==> src/rtl/branch_resolve_unit_if.sv <==
// Purpose: fetch/EX-facing signal bundle for branch_resolve_unit.
// Latency: wires only; timing is set by the block behind the slave modport.
// Backpressure: none; stall_i freezes the slave, and full_o/empty_o report queue state.
// Ports: stall/push/pred/targets/resolve/funct3/operands in; train, flush, redirect, status and counters out.
interface branch_resolve_unit_if #(
  parameter int XLEN  = 32,
  parameter int CNT_W = 16
);
  logic             stall_i;
  logic             push_i;
  logic             pred_i;
  logic [XLEN-1:0]  tgt_taken_i;
  logic [XLEN-1:0]  tgt_ntaken_i;
  logic             resolve_i;
  logic [2:0]       funct3_i;
  logic [XLEN-1:0]  rs1_i;
  logic [XLEN-1:0]  rs2_i;
  logic             update_o;
  logic             decision_o;
  logic             mispredict_o;
  logic [XLEN-1:0]  redirect_o;
  logic             full_o;
  logic             empty_o;
  logic             err_o;
  logic [CNT_W-1:0] br_cnt_o;
  logic [CNT_W-1:0] miss_cnt_o;

  modport master (
    output stall_i, push_i, pred_i, tgt_taken_i, tgt_ntaken_i,
           resolve_i, funct3_i, rs1_i, rs2_i,
    input  update_o, decision_o, mispredict_o, redirect_o,
           full_o, empty_o, err_o, br_cnt_o, miss_cnt_o
  );

  modport slave (
    input  stall_i, push_i, pred_i, tgt_taken_i, tgt_ntaken_i,
           resolve_i, funct3_i, rs1_i, rs2_i,
    output update_o, decision_o, mispredict_o, redirect_o,
           full_o, empty_o, err_o, br_cnt_o, miss_cnt_o
  );
endinterface

==> src/rtl/branch_resolve_unit.sv <==
// Purpose: in-order queue of predicted branches, resolved in EX to train the predictor and flush/redirect on mispredict.
// Latency: resolve in cycle N gives update/decision/mispredict/redirect in N+1; a push is resolvable from N+1.
// Backpressure: push when full (without a same-cycle pop) is dropped and flags err_o; stall_i freezes all queue state.
// Ports: clk_i, rst_i (async, active-low) plus the slave side of branch_resolve_unit_if.
module branch_resolve_unit #(
  parameter int XLEN  = 32,
  parameter int DEPTH = 2,
  parameter int CNT_W = 16
) (
  input  logic                 clk_i,
  input  logic                 rst_i,
  branch_resolve_unit_if.slave bus
);
  localparam int AW = $clog2(DEPTH);

  typedef struct packed {
    logic            pred;
    logic [XLEN-1:0] tgt_taken;
    logic [XLEN-1:0] tgt_ntaken;
  } entry_t;

  entry_t           mem_q [DEPTH];
  logic [AW:0]      wptr_q, wptr_d, rptr_q, rptr_d;
  logic             update_q, update_d, decision_q, decision_d;
  logic             mispredict_q, mispredict_d, err_q, err_d;
  logic [XLEN-1:0]  redirect_q, redirect_d;
  logic [CNT_W-1:0] br_cnt_q, br_cnt_d, miss_cnt_q, miss_cnt_d;

  logic   empty, full, res_ok, actual, bad_f3, miss, push_ok;
  entry_t head;

  assign empty = (wptr_q == rptr_q);
  assign full  = (wptr_q[AW-1:0] == rptr_q[AW-1:0]) && (wptr_q[AW] != rptr_q[AW]);
  assign head  = mem_q[rptr_q[AW-1:0]];

  always_comb begin
    actual = 1'b0;
    bad_f3 = 1'b0;
    unique case (bus.funct3_i)
      3'b000:  actual = (bus.rs1_i == bus.rs2_i);
      3'b001:  actual = (bus.rs1_i != bus.rs2_i);
      3'b100:  actual = ($signed(bus.rs1_i) <  $signed(bus.rs2_i));
      3'b101:  actual = ($signed(bus.rs1_i) >= $signed(bus.rs2_i));
      3'b110:  actual = (bus.rs1_i <  bus.rs2_i);
      3'b111:  actual = (bus.rs1_i >= bus.rs2_i);
      default: bad_f3 = 1'b1;
    endcase
  end

  always_comb begin
    res_ok  = bus.resolve_i && !bus.stall_i && !empty;
    miss    = res_ok && (actual != head.pred);
    // A push alongside a mispredict is on the wrong path: silently dropped.
    push_ok = bus.push_i && !bus.stall_i && !miss && (!full || res_ok);

    err_d = err_q;
    if (bus.push_i && !bus.stall_i && !miss && full && !res_ok) err_d = 1'b1;
    if (bus.resolve_i && !bus.stall_i && empty)                 err_d = 1'b1;
    if (res_ok && bad_f3)                                       err_d = 1'b1;

    rptr_d = res_ok ? rptr_q + 1'b1 : rptr_q;
    wptr_d = wptr_q;
    if (miss)         wptr_d = rptr_q + 1'b1;  // flush: queue empties behind the head
    else if (push_ok) wptr_d = wptr_q + 1'b1;

    update_d     = res_ok;
    decision_d   = res_ok && actual;
    mispredict_d = miss;
    redirect_d   = redirect_q;
    if (miss) redirect_d = actual ? head.tgt_taken : head.tgt_ntaken;

    br_cnt_d   = (res_ok && br_cnt_q != '1) ? br_cnt_q + 1'b1 : br_cnt_q;
    miss_cnt_d = (miss && miss_cnt_q != '1) ? miss_cnt_q + 1'b1 : miss_cnt_q;
  end

  // Queue storage carries no reset; validity is defined by the pointers.
  always_ff @(posedge clk_i) begin
    if (push_ok) mem_q[wptr_q[AW-1:0]] <= '{pred: bus.pred_i,
                                           tgt_taken: bus.tgt_taken_i,
                                           tgt_ntaken: bus.tgt_ntaken_i};
  end

  always_ff @(posedge clk_i or negedge rst_i) begin
    if (!rst_i) begin
      wptr_q       <= '0;
      rptr_q       <= '0;
      update_q     <= 1'b0;
      decision_q   <= 1'b0;
      mispredict_q <= 1'b0;
      redirect_q   <= '0;
      err_q        <= 1'b0;
      br_cnt_q     <= '0;
      miss_cnt_q   <= '0;
    end else begin
      wptr_q       <= wptr_d;
      rptr_q       <= rptr_d;
      update_q     <= update_d;
      decision_q   <= decision_d;
      mispredict_q <= mispredict_d;
      redirect_q   <= redirect_d;
      err_q        <= err_d;
      br_cnt_q     <= br_cnt_d;
      miss_cnt_q   <= miss_cnt_d;
    end
  end

  assign bus.update_o     = update_q;
  assign bus.decision_o   = decision_q;
  assign bus.mispredict_o = mispredict_q;
  assign bus.redirect_o   = redirect_q;
  assign bus.full_o       = full;
  assign bus.empty_o      = empty;
  assign bus.err_o        = err_q;
  assign bus.br_cnt_o     = br_cnt_q;
  assign bus.miss_cnt_o   = miss_cnt_q;
endmodule

==> src/flat_wrapper.sv <==
// flat-port wrapper written by rule: the top's interface ports become plain ports
module branch_resolve_unit_flat 
#(
  parameter int XLEN  = 32,
  parameter int DEPTH = 2,
  parameter int CNT_W = 16
)
  (clk_i, rst_i, bus_stall_i, bus_push_i, bus_pred_i, bus_tgt_taken_i, bus_tgt_ntaken_i, bus_resolve_i, bus_funct3_i, bus_rs1_i, bus_rs2_i, bus_update_o, bus_decision_o, bus_mispredict_o, bus_redirect_o, bus_full_o, bus_empty_o, bus_err_o, bus_br_cnt_o, bus_miss_cnt_o);
  branch_resolve_unit_if #(.XLEN(XLEN), .CNT_W(CNT_W)) bus_i ();
  input  logic clk_i;
  input  logic rst_i;
  input wire logic [$bits(bus_i.stall_i)-1:0] bus_stall_i;
  input wire logic [$bits(bus_i.push_i)-1:0] bus_push_i;
  input wire logic [$bits(bus_i.pred_i)-1:0] bus_pred_i;
  input wire logic [$bits(bus_i.tgt_taken_i)-1:0] bus_tgt_taken_i;
  input wire logic [$bits(bus_i.tgt_ntaken_i)-1:0] bus_tgt_ntaken_i;
  input wire logic [$bits(bus_i.resolve_i)-1:0] bus_resolve_i;
  input wire logic [$bits(bus_i.funct3_i)-1:0] bus_funct3_i;
  input wire logic [$bits(bus_i.rs1_i)-1:0] bus_rs1_i;
  input wire logic [$bits(bus_i.rs2_i)-1:0] bus_rs2_i;
  output wire logic [$bits(bus_i.update_o)-1:0] bus_update_o;
  output wire logic [$bits(bus_i.decision_o)-1:0] bus_decision_o;
  output wire logic [$bits(bus_i.mispredict_o)-1:0] bus_mispredict_o;
  output wire logic [$bits(bus_i.redirect_o)-1:0] bus_redirect_o;
  output wire logic [$bits(bus_i.full_o)-1:0] bus_full_o;
  output wire logic [$bits(bus_i.empty_o)-1:0] bus_empty_o;
  output wire logic [$bits(bus_i.err_o)-1:0] bus_err_o;
  output wire logic [$bits(bus_i.br_cnt_o)-1:0] bus_br_cnt_o;
  output wire logic [$bits(bus_i.miss_cnt_o)-1:0] bus_miss_cnt_o;
  assign bus_i.stall_i = bus_stall_i;
  assign bus_i.push_i = bus_push_i;
  assign bus_i.pred_i = bus_pred_i;
  assign bus_i.tgt_taken_i = bus_tgt_taken_i;
  assign bus_i.tgt_ntaken_i = bus_tgt_ntaken_i;
  assign bus_i.resolve_i = bus_resolve_i;
  assign bus_i.funct3_i = bus_funct3_i;
  assign bus_i.rs1_i = bus_rs1_i;
  assign bus_i.rs2_i = bus_rs2_i;
  assign bus_update_o = bus_i.update_o;
  assign bus_decision_o = bus_i.decision_o;
  assign bus_mispredict_o = bus_i.mispredict_o;
  assign bus_redirect_o = bus_i.redirect_o;
  assign bus_full_o = bus_i.full_o;
  assign bus_empty_o = bus_i.empty_o;
  assign bus_err_o = bus_i.err_o;
  assign bus_br_cnt_o = bus_i.br_cnt_o;
  assign bus_miss_cnt_o = bus_i.miss_cnt_o;
  branch_resolve_unit #(.XLEN(XLEN), .DEPTH(DEPTH), .CNT_W(CNT_W)) u_core (.clk_i(clk_i), .rst_i(rst_i), .bus(bus_i));
endmodule
==> config.mk <==
export PLATFORM = ihp-sg13g2
export DESIGN_NAME = branch_resolve_unit_flat
export DESIGN_NICKNAME = d
export VERILOG_FILES = /design/src/rtl/branch_resolve_unit_if.sv /design/src/rtl/branch_resolve_unit.sv /design/src/flat_wrapper.sv
export SDC_FILE = /design/constraint.sdc
export NUM_CORES = 1
export LEC_CHECK = 0
export BUFFER_PORTS_ARGS = -buffer_cell sg13g2_buf_2
export CAP_MARGIN = 5
export CELL_PAD_IN_SITES_DETAIL_PLACEMENT = 2
export CELL_PAD_IN_SITES_GLOBAL_PLACEMENT = 2
export CORE_ASPECT_RATIO = 0.75
export CORE_UTILIZATION = 40
export CTS_CLUSTER_DIAMETER = 30
export DETAILED_ROUTE_END_ITERATION = 8
export GPL_ROUTABILITY_DRIVEN = 0
export HOLD_SLACK_MARGIN = 0.05
export PLACE_DENSITY_LB_ADDON = 0.1
export SLEW_MARGIN = 0
export SYNTH_ARGS = -nofsm -noshare
export SYNTH_HDL_FRONTEND = slang
export SYNTH_SLANG_ARGS = --single-unit
==> constraint.sdc <==
create_clock -name clk_i -period 3.13 [get_ports clk_i]
set_input_delay 0.7825 -clock clk_i [delete_from_list [all_inputs] [get_ports clk_i]]
set_output_delay 0.7825 -clock clk_i [all_outputs]
set_load 0.1 [all_outputs]
==> results.yml <==
outcome:
  status: "finished, violations left"
  failed_checks: "max-fanout violations"
setup_path:
  timing.rr.end: "u_core.bus.miss_cnt_o[3]"
  critical_path_class: "input port to flop"
  path_max_fanout: 8
  ff2ff_setup_slack_ps: 1030
  end_kind: "flop"
  startpoint_type: "input port"
  r2r_start: "u_core.rptr_q[0]"
  required_ps: 3390
  cp.arrival_ps: 3040
  r2r_cells: 10
place:
  dp_hpwl_um: 31100
  dpl-instance-area_mm2: 0.0213
  port_buffers: 206
  dp_cells: 1162
drt:
  viasPerCell: 5.67
  vias: 7238
  dr_wl_metal4_um: 219
  drcViolationCount: 0
  drt-wirelength-per-cell_um: 33.3
  metal3WireLength_um: 18600
  wl_metal2_um: 23700
  wirelength_um: 42500
  drt_iter0_drc: 248
  drt_first_pass_iters: 4
  ant_nets: 0
clock_tree:
  worstSkewPairLatency_ps: 400
  path_clk_slew_ps: 20
  cts.htree.levels: 4
  hold_buffers: 0
  clockRootBuffer: "buf_8"
  tritoncts: "done"
  post_cts_resized: 0
  cts_sinks: 202
  post-cts-setup-buffers: 0
  max-clock-path-buffers: 3
  cts_made_buffers: 74
finish:
  finalNonFillerCells: 1276
  finalInstanceArea_mm2: 0.0252
  nets: 1375
  final_layout_size_suffix_gt1_frac: 0.267
  syn_to_final_growth_pct: 38.3
  mostFrequentLayoutCell: "buf_2"
  utilization: 0.565
  final_cell_mix: "buf_2 (214), dfrbpq_1 (202), mux2_1 (167)"
  antenna_cells: 0
pwr:
  p_int_mw: 10.4
  switching_share: 0.259
  switchingPower_mw: 3.63
  p_leak_nw: 1430
  vdd_drop_max_mv: 6.67
  p_comb_frac: 0.242
  pwr-share-clk: 0.363
  p_per_area_mw_per_mm2: 556
  sequentialPowerShare: 0.395
sta:
  drv_slew: 0
  rsz0062_at_grt: "false"
  drv_fanout: 1
  hold_viol: 0
  min_period_ps: 2790
  setup_viol: 0
  worst_slew_pin_slew_ps: 512
  max_freq_mhz: 359
  max_slew_margin: 0.796
  period_share: 0.890
  finalClockSkew_ps: 22.4
  tns_ps: 0
global_route:
  antenna_found_initial: 0
  grt_max_degree: 17
  globalRoute.totalOverflow: 0
  grt_pass1_wl_um: 65100
  grt_pass1_vias: 8506
  grt_usage: 0.0915
synth:
  synth_seq_cells: 202
  postSynthAreaPerCell_um2: 23.3
  synth_top_flop_cell: "dfrbpq_1"
  synth_area_mm2: 0.0182
  yosys.area.top_type: "dfrbpq_1"
  ys_seq_area_frac: 0.543
  syn_inst: 781
  ys_top_cells_by_area: "dfrbpq_1 (54%), mux2_1 (17%), mux4_1 (6.7%)"
  synth_cell_type_count: 35
  synth_top_area_frac: 0.543
  ys_warn_count: 1
die:
  coreArea_mm2: 0.0446
  io_pins: 207
  die_h_um: 220
  dieArea_mm2: 0.0618
  die_x_um: 281
  initial_core_util: 0.408
  row_count: 48
  taps: 0
worst_hold_path:
  worst_hold_path_type: "flop to flop"
  worstHoldStart: "u_core.bus.br_cnt_o[9]"
  hold_depth: 1
  hold_end: "u_core.bus.br_cnt_o[9]"
flow_run:
  cap_viol_max_count: 0
==> stage by stage <==
stage | setup WS, ps | power [mW] | hold slack [ps]
after floorplan | 427 | 8.07 | 288
after global placement | 19.8 | 8.84 | 271
after detailed placement | -47.1 | 8.91 | 289
after CTS | 320 | 14.1 | 295
after global routing | 164 | 14.5 | 299
final | 345 | 14.0 | 292
==> sequential cells by signal (all words and copies together) (netlist names) <==
name,flops
u_core.mem_q,130
u_core.bus.redirect_o,32
u_core.bus.br_cnt_o,16
u_core.bus.miss_cnt_o,16
u_core.rptr_q,2
u_core.wptr_q,2
u_core.bus.decision_o,1
u_core.bus.err_o,1
u_core.bus.mispredict_o,1
u_core.bus.update_o,1
==> worst max-delay path, stage by stage <==
cell,delay [ps]
buf_2,90
xnor2_1,110
nand4_1,190
nor4_2,230
nor2b_1,80
o21ai_1,110
nand2_1,80
nor2_1,110
mux2_1,190
nor4_2,130
buf_4,150
xor2_1,100
o21ai_1,170
buf_4,180
buf_16,90
buf_2,90
mux2_1,170
==> kinds of logic after synthesis <==
| kind of cell | after synthesis | share of synthesized area |
|---|---|---|
| AOI/OAI and AO/OA | 62 | 0.0357 |
| DFF | 202 | 0.543 |
| buffers and inverters | 65 | 0.0440 |
| and+or+nand+nor | 198 | 0.100 |
| xor gates and xnor gates | 54 | 0.0430 |
| other | 1 | 0.000399 |
| muxes | 199 | 0.233 |
==> worst max path at each step <==
stage | cells past startpoint | start | slack, ps | endpoint
finish | 17 | bus_rs1_i[29] | 340 | u_core.mem_q[0][25]
global route | 18 | bus_rs1_i[28] | 160 | u_core.mem_q[0][25]
global placement | 17 | bus_rs1_i[25] | 20 | u_core.mem_q[0][58]
CTS | 17 | bus_rs1_i[25] | 320 | u_core.mem_q[0][25]
detailed placement | 17 | bus_rs1_i[25] | -50 | u_core.bus.redirect_o[7]
floorplan | 16 | bus_rs1_i[29] | 430 | u_core.mem_q[0][14]
==> layer usage <==
layer,track usage,vias to the layer above,share of wire
Metal1,-,3826,-
Metal2,0.231,3390,0.56
Metal3,0.145,22,0.44
Metal4,0,0,0.0051
Metal5,0,-,0
==> cells in the mapped netlist, types with 10 or more instances <==
cell and number:
dfrbpq_1 202, mux2_1 167, xnor2_1 38, nand2b_1 34
inv_1 33, mux4_1 32, nand2_1 29, nor2_1 29
nor2b_1 26, nand3_1 23, o21ai_1 21, a21oi_1 20
xor2_1 16, nand4_1 15, nor3_1 13, a221oi_1 10
==> area by class of cell <==
| class | count | area [um2] |
|---|---|---|
| flip-flops and latches | 202 | 9900 |
| inverters | 33 | 180 |
| repair buffers | 284 | 2780 |
| fillers | 2440 | 19400 |
| clock inverters | 32 | 209 |
| multi-input cells | 513 | 7500 |
| clock buffers | 82 | 3680 |
| tie cells | 130 | 943 |
==> power by group through the flow <==
stage / logic, mW / registers [mW] / clock network (mW)
2_1_floorplan: 1.81 / 6.26 / 0
3_3_place_gp: 3.31 / 5.53 / 0
3_5_place_dp: 3.37 / 5.54 / 0
4_1_cts: 3.43 / 5.57 / 5.12
5_1_grt: 3.60 / 5.65 / 5.26
6_report: 3.40 / 5.54 / 5.08
Power figures use the tool's default switching activity.
